`src/rtl/pcie_trans_pkg.sv`:
```
// Shared definitions for the PCIe transaction-path VC/destination arbiter.
package pcie_trans_pkg;

  localparam int DATA_W_DEF = 6;
  localparam int VC_BIT     = 5;
  localparam int DEST_BIT   = 4;

  typedef enum logic [2:0] {
    ST_RESET  = 3'd0,
    ST_INIT   = 3'd1,
    ST_IDLE   = 3'd2,
    ST_ACTIVE = 3'd3,
    ST_ERROR  = 3'd4
  } arb_state_e;

  function automatic logic word_dest(input logic [DATA_W_DEF-1:0] w);
    return w[DEST_BIT];
  endfunction

  function automatic logic word_vc(input logic [DATA_W_DEF-1:0] w);
    return w[VC_BIT];
  endfunction

endpackage

```
`src/rtl/vc_starve_ctr.sv`:
```
// Saturating starvation counter for VC1; raises force when VC1 has waited
// STARVE_MAX consecutive eligible cycles without a grant.
module vc_starve_ctr #(
  parameter int STARVE_MAX = 4,
  parameter int CNT_W      = 3
) (
  input  logic clk,
  input  logic reset,
  input  logic elig_i,
  input  logic grant_i,
  output logic force_o
);

  localparam logic [CNT_W-1:0] MaxC = CNT_W'(STARVE_MAX);

  logic [CNT_W-1:0] cnt_q, cnt_d;

  // Count eligible-but-denied cycles, saturate at the limit, clear otherwise.
  always_comb begin
    cnt_d = '0;
    if (elig_i && !grant_i) begin
      cnt_d = (cnt_q == MaxC) ? MaxC : cnt_q + CNT_W'(1);
    end
  end

  // Counter register.
  always_ff @(posedge clk) begin
    if (reset) cnt_q <= '0;
    else       cnt_q <= cnt_d;
  end

  assign force_o = elig_i && (cnt_q == MaxC);

endmodule

```
`src/rtl/vc_dest_arbiter.sv`:
```
// Picks one VC head word per cycle (VC0 priority, VC1 starvation-protected),
// pops it and pushes it one cycle later to the destination chosen by bit 4.
//
// state  | meaning
// RESET  | held in reset, everything quiet
// INIT   | configuration in progress, no grants
// IDLE   | both VCs empty, waiting for traffic
// ACTIVE | grants issued each cycle an eligible VC exists
// ERROR  | push attempted into a full destination; sticky until reset
module vc_dest_arbiter
  import pcie_trans_pkg::*;
#(
  parameter int DATA_W     = DATA_W_DEF,
  parameter int STARVE_MAX = 4,
  parameter int CNT_W      = 3
) (
  input  logic              clk,
  input  logic              reset,
  input  logic              init,
  input  logic              vc0_empty,
  input  logic              vc1_empty,
  input  logic [DATA_W-1:0] vc0_data,
  input  logic [DATA_W-1:0] vc1_data,
  input  logic              d0_almost_full,
  input  logic              d1_almost_full,
  input  logic              d0_full,
  input  logic              d1_full,
  output logic              vc0_pop,
  output logic              vc1_pop,
  output logic              d0_push,
  output logic              d1_push,
  output logic [DATA_W-1:0] data_out,
  output logic              active_out,
  output logic              idle_out,
  output logic              error_out
);

  arb_state_e        state_q, state_d;
  logic              grant_en, vc0_elig, vc1_elig, vc0_grant, vc1_grant, vc1_force;
  logic              any_grant, grant_dest, push0_d, push1_d, push_err;
  logic [DATA_W-1:0] grant_word;
  logic              d0_push_q, d1_push_q;
  logic [DATA_W-1:0] data_out_q;
  logic              idle_q, active_q, error_q;

  // Eligibility looks at the almost-full flag of the head word's destination;
  // the one-slot slack absorbs the push that is still in flight.
  assign grant_en = (state_q == ST_ACTIVE) && !init;
  assign vc0_elig = grant_en && !vc0_empty &&
                    !(vc0_data[DEST_BIT] ? d1_almost_full : d0_almost_full);
  assign vc1_elig = grant_en && !vc1_empty &&
                    !(vc1_data[DEST_BIT] ? d1_almost_full : d0_almost_full);

  assign vc1_grant  = vc1_elig && (vc1_force || !vc0_elig);
  assign vc0_grant  = vc0_elig && !vc1_grant;
  assign any_grant  = vc0_grant || vc1_grant;
  assign grant_word = vc1_grant ? vc1_data : vc0_data;
  assign grant_dest = grant_word[DEST_BIT];
  assign push0_d    = any_grant && !grant_dest;
  assign push1_d    = any_grant && grant_dest;
  assign push_err   = (push0_d && d0_full) || (push1_d && d1_full);

  vc_starve_ctr #(
    .STARVE_MAX(STARVE_MAX),
    .CNT_W     (CNT_W)
  ) u_starve (
    .clk    (clk),
    .reset  (reset),
    .elig_i (vc1_elig),
    .grant_i(vc1_grant),
    .force_o(vc1_force)
  );

  // Next-state selection; ERROR ignores init so only reset can clear it.
  always_comb begin
    state_d = state_q;
    case (state_q)
      ST_RESET: state_d = ST_INIT;
      ST_ERROR: state_d = ST_ERROR;
      default: begin
        if (init) begin
          state_d = ST_INIT;
        end else if (push_err) begin
          state_d = ST_ERROR;
        end else begin
          case (state_q)
            ST_INIT:   state_d = ST_IDLE;
            ST_IDLE:   if (!vc0_empty || !vc1_empty) state_d = ST_ACTIVE;
            ST_ACTIVE: if (vc0_empty && vc1_empty && !d0_push_q && !d1_push_q)
                         state_d = ST_IDLE;
            default:   state_d = ST_ERROR;
          endcase
        end
      end
    endcase
  end

  // State register with status flags registered from the next state.
  always_ff @(posedge clk) begin
    if (reset) begin
      state_q  <= ST_RESET;
      idle_q   <= 1'b0;
      active_q <= 1'b0;
      error_q  <= 1'b0;
    end else begin
      state_q  <= state_d;
      idle_q   <= (state_d == ST_IDLE);
      active_q <= (state_d == ST_ACTIVE);
      error_q  <= (state_d == ST_ERROR);
    end
  end

  // Registered push stage; a push into a full destination is dropped.
  always_ff @(posedge clk) begin
    if (reset) begin
      d0_push_q  <= 1'b0;
      d1_push_q  <= 1'b0;
      data_out_q <= '0;
    end else begin
      d0_push_q <= push0_d && !d0_full;
      d1_push_q <= push1_d && !d1_full;
      if (any_grant) data_out_q <= grant_word;
    end
  end

  assign vc0_pop    = vc0_grant;
  assign vc1_pop    = vc1_grant;
  assign d0_push    = d0_push_q;
  assign d1_push    = d1_push_q;
  assign data_out   = data_out_q;
  assign idle_out   = idle_q;
  assign active_out = active_q;
  assign error_out  = error_q;

endmodule

```
`config.mk`:
```
export PLATFORM = ihp-sg13g2
export DESIGN_NAME = vc_dest_arbiter
export DESIGN_NICKNAME = d
export VERILOG_FILES = /design/src/rtl/pcie_trans_pkg.sv /design/src/rtl/vc_starve_ctr.sv /design/src/rtl/vc_dest_arbiter.sv
export SDC_FILE = /design/constraint.sdc
export NUM_CORES = 1
export LEC_CHECK = 0
export ABC_AREA = 1
export BUFFER_PORTS_ARGS = -buffer_cell sg13g2_buf_4
export CORE_AREA = 18 18 81 84
export CTS_BUF_LIST = sg13g2_buf_4
export CTS_CLUSTER_SIZE = 7
export DETAILED_ROUTE_END_ITERATION = 10
export DIE_AREA = 0 0 99 102
export HOLD_SLACK_MARGIN = 0.1
export PLACE_DENSITY = 0.62
export SLEW_MARGIN = 5
export SYNTH_ARGS = -nofsm -noshare
export SYNTH_HDL_FRONTEND = slang
export SYNTH_HIERARCHICAL = 1
export SYNTH_SLANG_ARGS = --single-unit
```
`constraint.sdc`:
```
create_clock -name clk -period 2.78 [get_ports clk]
set_input_delay 0.139 -clock clk [delete_from_list [all_inputs] [get_ports clk]]
set_output_delay 0.139 -clock clk [all_outputs]
set_load 0.05 [all_outputs]
```
==> results.tsv, run 1 <==
metric	value	unit
status	finished, final reports clean	
number of max-slew violations in the final report	0	
first-pass GRT wire length	4946	um
Chip Width	99	um
WHS Path Cells	2	
CTS buffer count	5	
CP Buf/Inv Count	5	
reg2reg path depth	14	
core area	4010	um2
Worst Path Max Fanout	8	
RSZ-0062 raised after global routing	no	
WP data arrival	1.61	ns
# rows	17	
Ports	34	
Static Leakage	125.5	nW
ordered cell list for the critical path	nor2_2, nand2_1, nor2_2, inv_4, nor3_1, inv_1, nand3_1, nand2_2, buf_1, inv_2, nor2_1, buf_4	
Metal4 WL	31	um
RR Endpoint	idle_out	
number of global-route vias before repair	788	
WP depth	12	
final net count	181	
Hold Path Class	in2reg	
Clock Sink Count	16	
PortBufs	33	
startpoint types	register	
dpl cells	151	
Worst-path clk slew	0.04	ns
non-filler cells, final	158	
Cell Area, Synth	1519	um2
num tapcells	0	
slowest cell on the critical path	dfrbpq_1	
hold bufs inserted after CTS	2	
CP most frequent cell	nor2_2	
Top FF cell, synth	dfrbpq_1	
pwr dens	216.9	nW/um2
filler instances	230	
post-CTS setup buffers	0	
final WL	3146	um
period utilization	0.6284	
flop2flop setup slack	1.17	ns
Tightest Pin Transition	0.3717	ns
placed cell area	2107	um2
RePlAce Congestion	0.4657	
Hold Crit Start	reset	
Area Overhead vs Synth	45.64	%
Synth area leader	dfrbpq_1	
Synth Register Bits	16	
share of cells above drive strength 1	0.2975	
fin worst setup slack	1.033	ns
Hold Vio Cnt, Final	0	
total grt overflow	0	
DR vias/cell	4.949	
Initial Util	0.3787	
Syn Area/Cell	14.74	um2
Clk Latency, worst-skew pair	0.18	ns
Final Cell Area	2212	um2
RR Startpoint	state_q[0]	
root buffer cell	buf_4	
Setup Viol. Count Final	0	
Worst Path Required	2.64	ns
n_diodes	0	
DPL Wire Length	2680	um
wire length per cell	19.91	um
DRC violations left	0	
total iterations of the first detailed-routing run	4	
top cell type's share of synthesized area	0.5162	
top post-synthesis cells by count	16 x dfrbpq_1, 16 x nand2_1, 16 x nand3_1, 9 x inv_1, 9 x nor2_1	
ANT nets after route	0	
Setup WS pre-CTS	1.221	ns
GR Util All Layers	0.04746	
Max-Cap Viols	0	
CTS Buffer Depth	2	
die height	102	um
DRT Metal2 WL	2034	um
hold endpoint	state_q[0]	
deepest level of the CTS H-tree	2	
setup TNS	0	ns
Top delay family on crit path	simple AND/OR/NAND/NOR gates	
Post-Synthesis Cells	103	
Slew headroom	0.8518	
CTS tree	done	
vias post-DR	782	
largest net degree at the start of global routing	9	
Seq/Total Area, Yosys	0.5162	
CP Class	reg2out	
max-fanout violation count	0	
synth top area cells	dfrbpq_1 52%, nand3_1 9.6%, nand2_1 7.6%	
VDD IR max	1.091	mV
# resized after CTS	0	
DR iter-0 viols	52	
Metal3 routed wirelength	1079	um
maximum clock rate	0.5724	GHz
Synth cell types	21	
warnings from Yosys	4	
critical path's largest stage delay	0.22	ns
antenna violations before repair	0	
fin crit period	1.747	ns
Worst Clk Skew	0.003073	ns
critical path endpoint category	output pin	
die area	10100	um2
[report_power, final]
group	internal (W)	switching [W]
clock	0.0000658	0.0000513
combinational	0.0000232	0.0000210
sequential	0.000316	0.00000181
total	0.000405	0.0000741
[per-layer routing]
layer   share of wire  track usage  up-vias
Metal1              -            -      453
Metal3           0.34      0.05983        4
Metal5              0            0        -
Metal2           0.65       0.1382      325
Metal4         0.0099            0        0
[stage by stage]
| step | util | hold slack, ns | total power, W |
|---|---|---|---|
| 6_report | 0.5516 | 0.1080 | 0.0004797 |
| 4_1_cts | 0.5516 | 0.1044 | 0.0004827 |
| 5_1_grt | 0.5516 | 0.1059 | 0.0004974 |
| 3_3_place_gp | 0.5253 | 0.2818 | 0.0003634 |
| 2_1_floorplan | - | 0.1949 | 0.0003408 |
| 3_5_place_dp | 0.5253 | 0.2779 | 0.0003636 |
[cells by family after synthesis]
logic type	count (synthesis)	synth area share
compound gates	16	0.1014
buf+inv	13	0.05377
other cells	2	0.009559
simple gates	56	0.3190
flops	16	0.5162
[final cells by class]
class / instances / area (um2) / area share
Timing Repair Buffer: 37 / 526.2 / 0.2379
Tie cell: 16 / 116.1 / 0.05250
Clock buffer: 5 / 72.58 / 0.03281
Inverter: 12 / 74.39 / 0.03363
Multi-Input combinational cell: 72 / 638.7 / 0.2888
Sequential cell: 16 / 783.8 / 0.3544
[flip-flops by register name, indices dropped and copies added, names as in the netlist]
signal,flops
u_starve/cnt_q,3
data_out,6
state_q,3
d0_push,1
d1_push,1
idle_out,1
active_out,1
[cell usage in the layout, fill, tap and decap left out, types with 4 or more instances in the layout]
cell type,count
nor2_1,9
o21ai_1,4
inv_1,9
nand2_1,16
a22oi_1,5
tiehi,16
nand3_1,16
a21oi_1,7
buf_4,38
dfrbpq_1,16
[worst max-delay path by stage]
stage                start           to  slack, ns
2_1_floorplan   state_q[2]  data_out[0]       0.97
3_3_place_gp   vc1_data[4]     idle_out       1.26
3_5_place_dp    state_q[0]     idle_out       1.22
4_1_cts         state_q[2]      vc0_pop       1.03
5_1_grt         state_q[2]      vc0_pop       0.87
6_report        state_q[2]      vc0_pop       1.03
Note: power is estimated with default switching activity, not from simulation.
==> run 2: changes to the inputs <==
--- a/config.mk
+++ b/config.mk
@@ -5,7 +5,7 @@
 export SDC_FILE = /design/constraint.sdc
 export NUM_CORES = 1
 export LEC_CHECK = 0
-export ABC_AREA = 1
+export ABC_AREA = 0
 export BUFFER_PORTS_ARGS = -buffer_cell sg13g2_buf_4
 export CORE_AREA = 18 18 81 84
 export CTS_BUF_LIST = sg13g2_buf_4
@@ -13,7 +13,7 @@
 export DETAILED_ROUTE_END_ITERATION = 10
 export DIE_AREA = 0 0 99 102
 export HOLD_SLACK_MARGIN = 0.1
-export PLACE_DENSITY = 0.62
+export PLACE_DENSITY = 0.63
 export SLEW_MARGIN = 5
 export SYNTH_ARGS = -nofsm -noshare
 export SYNTH_HDL_FRONTEND = slang
==> constraint.sdc (replaced) <==
create_clock -name clk -period 1.7 [get_ports clk]
set_input_delay 0.085 -clock clk [delete_from_list [all_inputs] [get_ports clk]]
set_output_delay 0.085 -clock clk [all_outputs]
set_load 0.05 [all_outputs]
==> run 2 against run 1 <==
Net effect:
- cell count decreased by 2.5%
- count of clock-buffer cells in the layout unchanged
- global-route usage decreased by 0.16 points
- first-iteration DRC count decreased by 35%
- clock power increased by 74%
- worst hold slack improved by 0.011 ns
- non-clock buffer count increased by 6
- critical path type is now reg2reg
==> results.tsv, run 2 <==
metric	value	unit	change
Synth area leader	dfrbpq_1		
fin crit period	1.476	ns	
n_diodes	0		unchanged
die height	102	um	unchanged
warnings from Yosys	4		unchanged
deepest level of the CTS H-tree	2		unchanged
VDD IR max	2.993	mV	+170%
top post-synthesis cells by count	16 x dfrbpq_1, 12 x nand2_1, 9 x nor2_1		
critical path endpoint category	register		
Multi-input gate area	714.9	um2	+12%
CTS buffer count	5		unchanged
DPL Wire Length	2583	um	-3.6%
number of max-slew violations in the final report	0		unchanged
pwr dens	350.2	nW/um2	+61%
Static Leakage	124.9	nW	-0.50%
Final Util	0.5729		+0.02127
critical path's largest stage delay	0.22	ns	about the same
total iterations of the first detailed-routing run	4		unchanged
CTS Buffer Depth	2		unchanged
first-pass GRT wire length	4996	um	+1.0%
Cell Area, Synth	1539	um2	+1.3%
wire length per cell	20.49	um	+2.9%
Worst Clk Skew	0.004125	ns	+0.001052 ns
total grt overflow	0		unchanged
Ports	34		unchanged
Metal3 routed wirelength	1495	um	+39%
CTS tree	done		
DR iter-0 viols	34		-35%
non-filler cells, final	154		-2.5%
Worst Path Max Fanout	4		-4
# rows	17		unchanged
CP most frequent cell	nor3_2		
die area	10100	um2	unchanged
ordered cell list for the critical path	nor2_2, nand3_1, nor2_2, nand2b_2, nor3_2, nor3_2, nor3_2, mux2_2, mux2_2, nor4_2		
Syn Area/Cell	17.10	um2	+16%
largest net degree at the start of global routing	9		unchanged
num tapcells	0		unchanged
CP Class	reg2reg		
Clk Latency, worst-skew pair	0.18	ns	about the same
vias post-DR	793		+1.4%
Storage cell area	785.6	um2	+0.23%
Post-Synthesis Cells	90		-13%
Initial Util	0.3837		+0.004977
synth top area cells	dfrbpq_1 51%, nand2_1 5.7%, nor2_1 4.2%		
Tightest Pin Transition	0.2488	ns	-0.1229 ns
count leader, synth	dfrbpq_1		
Area Overhead vs Synth	49.29	%	
root buffer cell	buf_4		
core area	4010	um2	unchanged
number of global-route vias before repair	816		+3.6%
maximum clock rate	0.6776	GHz	
max-fanout violation count	0		unchanged
slowest cell on the critical path	mux2_2		
PortBufs	33		unchanged
filler instances	208		-9.6%
status	finished, final reports clean		
Hold Path Class	in2reg		
CP Buf/Inv Count	0		-5
startpoint types	register		
Synth cell types	25		+19%
Seq/Total Area, Yosys	0.5095		-0.006684
Max-Cap Viols	0		unchanged
most frequent cells in the layout	37 x buf_4, 16 x tiehi, 15 x dfrbpq_1, 12 x nand2_1		
Worst-path clk slew	0.04	ns	about the same
Hold Vio Cnt, Final	0		unchanged
DRT Metal2 WL	1604	um	-21%
dpl cells	139		-7.9%
ANT nets after route	0		unchanged
Slew headroom	0.9008		+0.04900
RePlAce Congestion	0.4964		+6.6%
Synth Register Bits	16		unchanged
Metal4 WL	57	um	+84%
commonest non-fill, non-tap cell in the layout	buf_4		
DRC violations left	0		unchanged
DR vias/cell	5.149		+4.0%
top cell type's share of synthesized area	0.5095		-0.006684
Top delay family on crit path	simple AND/OR/NAND/NOR gates		
final WL	3156	um	+0.32%
Clock Sink Count	16		unchanged
Max Used Layer	Metal4		
share of cells above drive strength 1	0.3312		+0.03370
Chip Width	99	um	unchanged
WP data arrival	1.52	ns	-0.09 ns
Worst Path Required	1.75	ns	-0.89 ns
GR Util All Layers	0.04589		-0.001564
Top FF cell, synth	dfrbpq_1		
antenna violations before repair	0		unchanged
period utilization	0.8681		
Largest register FFs	6		unchanged
Setup Viol. Count Final	0		unchanged
RSZ-0062 raised after global routing	no		
final net count	174		-3.9%
run 2: changes by cell type after synthesis, moves of 3 or more:
cell / change
a21oi_1: -6
inv_1: -5
mux2_1: +3
nand2_1: -4
nand3_1: -14
nor3_1: +4
or2_1: +3
run 2: layout make-up:
class / instances / share of cell area
clock buffer: 5 / 0.03160
clock inverter: 3 / 0.007109
inverter: 4 / 0.009479
multi-input combinational: 67 / 0.3112
sequential: 16 / 0.3420
tie: 16 / 0.05055
timing repair buffer: 43 / 0.2480
run 2: per-stage QoR:
stage | TNS, ns | setup WS (ns) | total power (W) | instance area [um2] | hold WS [ns]
after floorplan | -0.6418 | -0.1690 | 0.0005632 | 1653 | 0.1428
after global placement | 0 | 0.1211 | 0.0006004 | 2139 | 0.2394
after detailed placement | 0 | 0.1090 | 0.0006013 | 2139 | 0.2413
after CTS | 0 | 0.03797 | 0.0008096 | 2277 | 0.1166
after global routing | 0 | 0.09467 | 0.0008320 | 2297 | 0.1130
final | 0 | 0.2242 | 0.0008045 | 2297 | 0.1185
run 2: path summary, 6_finish.rpt:
| path | start | endpoint | cells after the start | slack [ns] |
|---|---|---|---|---|
| min | vc1_data[0] | data_out[0] | 3 | 0.12 |
| max reg2reg | state_q[2] | active_out | 10 | 0.22 |
| min reg2reg | data_out[2] | data_out[2] | 2 | 0.29 |
| max | state_q[2] | active_out | 10 | 0.22 |
run 2: layer usage:
layer | GRT usage | vias up
Metal3 | 0.07358 | 6
Metal4 | 0 | 0
Metal5 | 0 | -
Metal1 | - | 434
Metal2 | 0.1138 | 353
run 2: what timing repair did:
action                     in CTS  in global routing
hold buffers                    3                  0
gates resized for setup         0                  1
setup buffers                   0                  5
hold endpoints to repair        3                  0
setup endpoints to repair       0                  4
run 2: cell families after synthesis:
group           Yosys count  share of synthesized area
flops                    16                     0.5095
compound gates           15                     0.1025
mux                       5                    0.06133
buf+inv                   5                    0.02359
xor+xnor                  2                    0.01887
simple gates             45                     0.2748
other cells               2                   0.009435
run 2: worst reg2reg max path, stage by stage (launching register included):
cell and delay (ns):
dfrbpq_2 0.20, nor2_2 0.07, nand3_1 0.12, nor2_2 0.10
nand2b_2 0.07, nor3_2 0.12, nor3_2 0.07, nor3_2 0.10
mux2_2 0.22, mux2_2 0.17, nor4_2 0.11
run 2: power breakdown:
part / total (W) / internal (W) / switching (W)
registers: 0.000520 / 0.000517 / 0.00000277
clock network: 0.000204 / 0.000113 / 0.0000912
logic: 0.0000805 / 0.0000425 / 0.0000380
==> run 3: changes to the inputs <==
--- a/config.mk
+++ b/config.mk
@@ -6,7 +6,7 @@
 export NUM_CORES = 1
 export LEC_CHECK = 0
 export ABC_AREA = 0
-export BUFFER_PORTS_ARGS = -buffer_cell sg13g2_buf_4
+export BUFFER_PORTS_ARGS = -buffer_cell sg13g2_buf_2
 export CORE_AREA = 18 18 81 84
 export CTS_BUF_LIST = sg13g2_buf_4
 export CTS_CLUSTER_SIZE = 7
==> run 3 against run 2 <==
Net effect:
- final area shrank 6.9%
- combinational power shrank 11%
- worst hold slack lost 0.013 ns
- die area is the same
- global-route usage grew 0.22 points
- clock skew shrank 0.0012 ns
- sequential share of layout area grew 2.5 points
- utilization shrank 3.9 points
- power shrank 0.41%
- critical path type is now in2reg
==> results.tsv, run 3 (synthesis results as in run 2) <==
metric	value	unit	change
RR Startpoint	state_q[2]		
VDD IR max	2.072	mV	-31%
RR Endpoint	active_out		
Setup Viol. Count Final	0		unchanged
Final Util	0.5335		-0.03937
final net count	175		+0.57%
Comb power frac	0.090		-0.010
Worst Path Required	1.75	ns	about the same
CP Buf/Inv Count	2		+2
# rows	17		unchanged
Storage cell area	785.6	um2	unchanged
startpoint of the worst setup timing path	init		
max-fanout violation count	0		unchanged
pwr dens	374.5	nW/um2	+6.9%
DRC violations left	0		unchanged
status	finished, final reports clean		
antenna violations before repair	0		unchanged
number of max-slew violations in the final report	0		unchanged
Largest register FFs	6		unchanged
filler instances	250		+20%
fin worst setup slack	0.07508	ns	-0.1491 ns
PortBufs	33		unchanged
Hold Vio Cnt, Final	0		unchanged
WHS	0.1056	ns	-0.01294 ns
placed cell area	1960	um2	-8.4%
Multi-input gate area	720.3	um2	+0.76%
setup TNS	0	ns	unchanged
Sw Pwr	0.0001383	W	+4.8%
share of cells above drive strength 1	0.3419		+0.01077
first-pass GRT wire length	5155	um	+3.2%
CTS Buffer Depth	2		unchanged
total iterations of the first detailed-routing run	4		unchanged
most frequent cells in the layout	33 x buf_2, 16 x tiehi, 15 x dfrbpq_1, 12 x nand2_1		
largest net degree at the start of global routing	9		unchanged
root buffer cell	buf_4		
WHS Path Cells	3		unchanged
Internal	0.0006628	W	-1.4%
DPL Wire Length	2665	um	+3.2%
wire length per cell	21.05	um	+2.7%
core area	4010	um2	unchanged
GR Util All Layers	0.04808		+0.002190
sw frac	0.1726		+0.008639
RePlAce Congestion	0.4959		-0.10%
vias post-DR	815		+2.8%
period utilization	0.9558		+0.08773
Clk Latency, worst-skew pair	0.18	ns	about the same
final WL	3262	um	+3.4%
ordered cell list for the critical path	dlygate4sd3_1, buf_2, nor2_2, nand3_1, nor2_2, nand2b_2, nor3_2, nor3_2, nor3_2, mux2_2, mux2_2, nor4_2		
reg2reg path depth	10		unchanged
DR vias/cell	5.258		+2.1%
crit path capture	active_out		
Worst Path Max Fanout	4		unchanged
Hold Path Class	in2reg		
Setup WS pre-CTS	0.1225	ns	+0.01344 ns
CP most frequent cell	nor3_2		
Ports	34		unchanged
Max-Cap Viols	0		unchanged
num tapcells	0		unchanged
Final Cell Area	2139	um2	-6.9%
startpoint types	primary input		
Top delay family on crit path	simple AND/OR/NAND/NOR gates		
flop2flop setup slack	0.23	ns	about the same
die area	10100	um2	unchanged
Tightest Pin Transition	0.2181	ns	-0.03064 ns
WP data arrival	1.67	ns	+0.15 ns
CTS buffer count	5		unchanged
Clock Sink Count	16		unchanged
CTS tree	done		
Flop pwr share	0.648		+0.002
Worst-path clk slew	0.04	ns	about the same
critical path's largest stage delay	0.36	ns	+0.14 ns
Initial Util	0.3837		unchanged
WP depth	12		+2
maximum clock rate	0.6154	GHz	-9.2%
critical path endpoint category	register		
Chip Width	99	um	unchanged
deepest level of the CTS H-tree	2		unchanged
CP Class	in2reg		
slowest cell on the critical path	dlygate4sd3_1		
Clk pwr share	0.262		+0.008
Area Overhead vs Synth	39.03	%	
DR iter-0 viols	38		+12%
fin crit period	1.625	ns	+0.1491 ns
Worst Clk Skew	0.002964	ns	-0.001161 ns
commonest non-fill, non-tap cell in the layout	buf_2		
ANT nets after route	0		unchanged
total grt overflow	0		unchanged
die height	102	um	unchanged
number of global-route vias before repair	835		+2.3%
Static Leakage	122.4	nW	-2.0%
n_diodes	0		unchanged
Slew headroom	0.9130		+0.01222
[run 3: changes by cell type in the layout (fill, tap and decap cells not counted), sizes merged]
cell         before  now
dlygate4sd3       2    3
dlygate4sd2       1    0
buf              45   46
[run 3: worst min path at each step]
stage / endpoint / startpoint / slack (ns)
after CTS: d1_push / d1_full / 0.10
after global routing: d1_push / d1_full / 0.11
after global placement: d0_push / d0_full / 0.23
after detailed placement: d0_push / d0_full / 0.22
final: d1_push / d1_full / 0.11
after floorplan: u_starve/cnt_q[0] / reset / 0.14
[run 3: layout make-up]
class                   count  area share
flip-flops and latches     16      0.3673
multi-input cells          67      0.3367
repair buffers             44      0.1900
tie cells                  16     0.05428
clock buffers               5     0.03393
inverters                   4     0.01018
clock inverters             3    0.007634
[run 3: worst reg2reg max path: stages, from the launching register on]
cell	delay, ns
dfrbpq_2	0.20
nor2_2	0.07
nand3_1	0.12
nor2_2	0.10
nand2b_2	0.06
nor3_2	0.12
nor3_2	0.06
nor3_2	0.09
mux2_2	0.23
mux2_2	0.17
nor4_2	0.11
[run 3: what timing repair did]
action,CTS,global route
setup buffers,0,5
hold buffers,3,0
endpoints found under the setup margin,0,4
endpoints found under the hold margin,3,0
gates resized for setup,0,1
[run 3: through the flow]
stage               std cells   power, W
finish                    155  0.0008012
global placement          139  0.0005886
detailed placement        139  0.0005910
floorplan                 104  0.0005632
global route              155  0.0008311
CTS                       150  0.0008062
[run 3: power groups by stage]
stage / Clock, W / Sequential (W) / Combinational [W]
2_1_floorplan: 0 / 0.000529 / 0.0000343
3_3_place_gp: 0 / 0.000525 / 0.0000632
3_5_place_dp: 0 / 0.000526 / 0.0000654
4_1_cts: 0.000217 / 0.000520 / 0.0000698
5_1_grt: 0.000233 / 0.000519 / 0.0000784
6_report: 0.000210 / 0.000519 / 0.0000718
[run 3: routing by layer]
layer / wire [um] / global-route usage
Metal2: 1716 / 0.1236
Metal3: 1495 / 0.07358
Metal4: 50 / 0
Metal5: 0 / 0
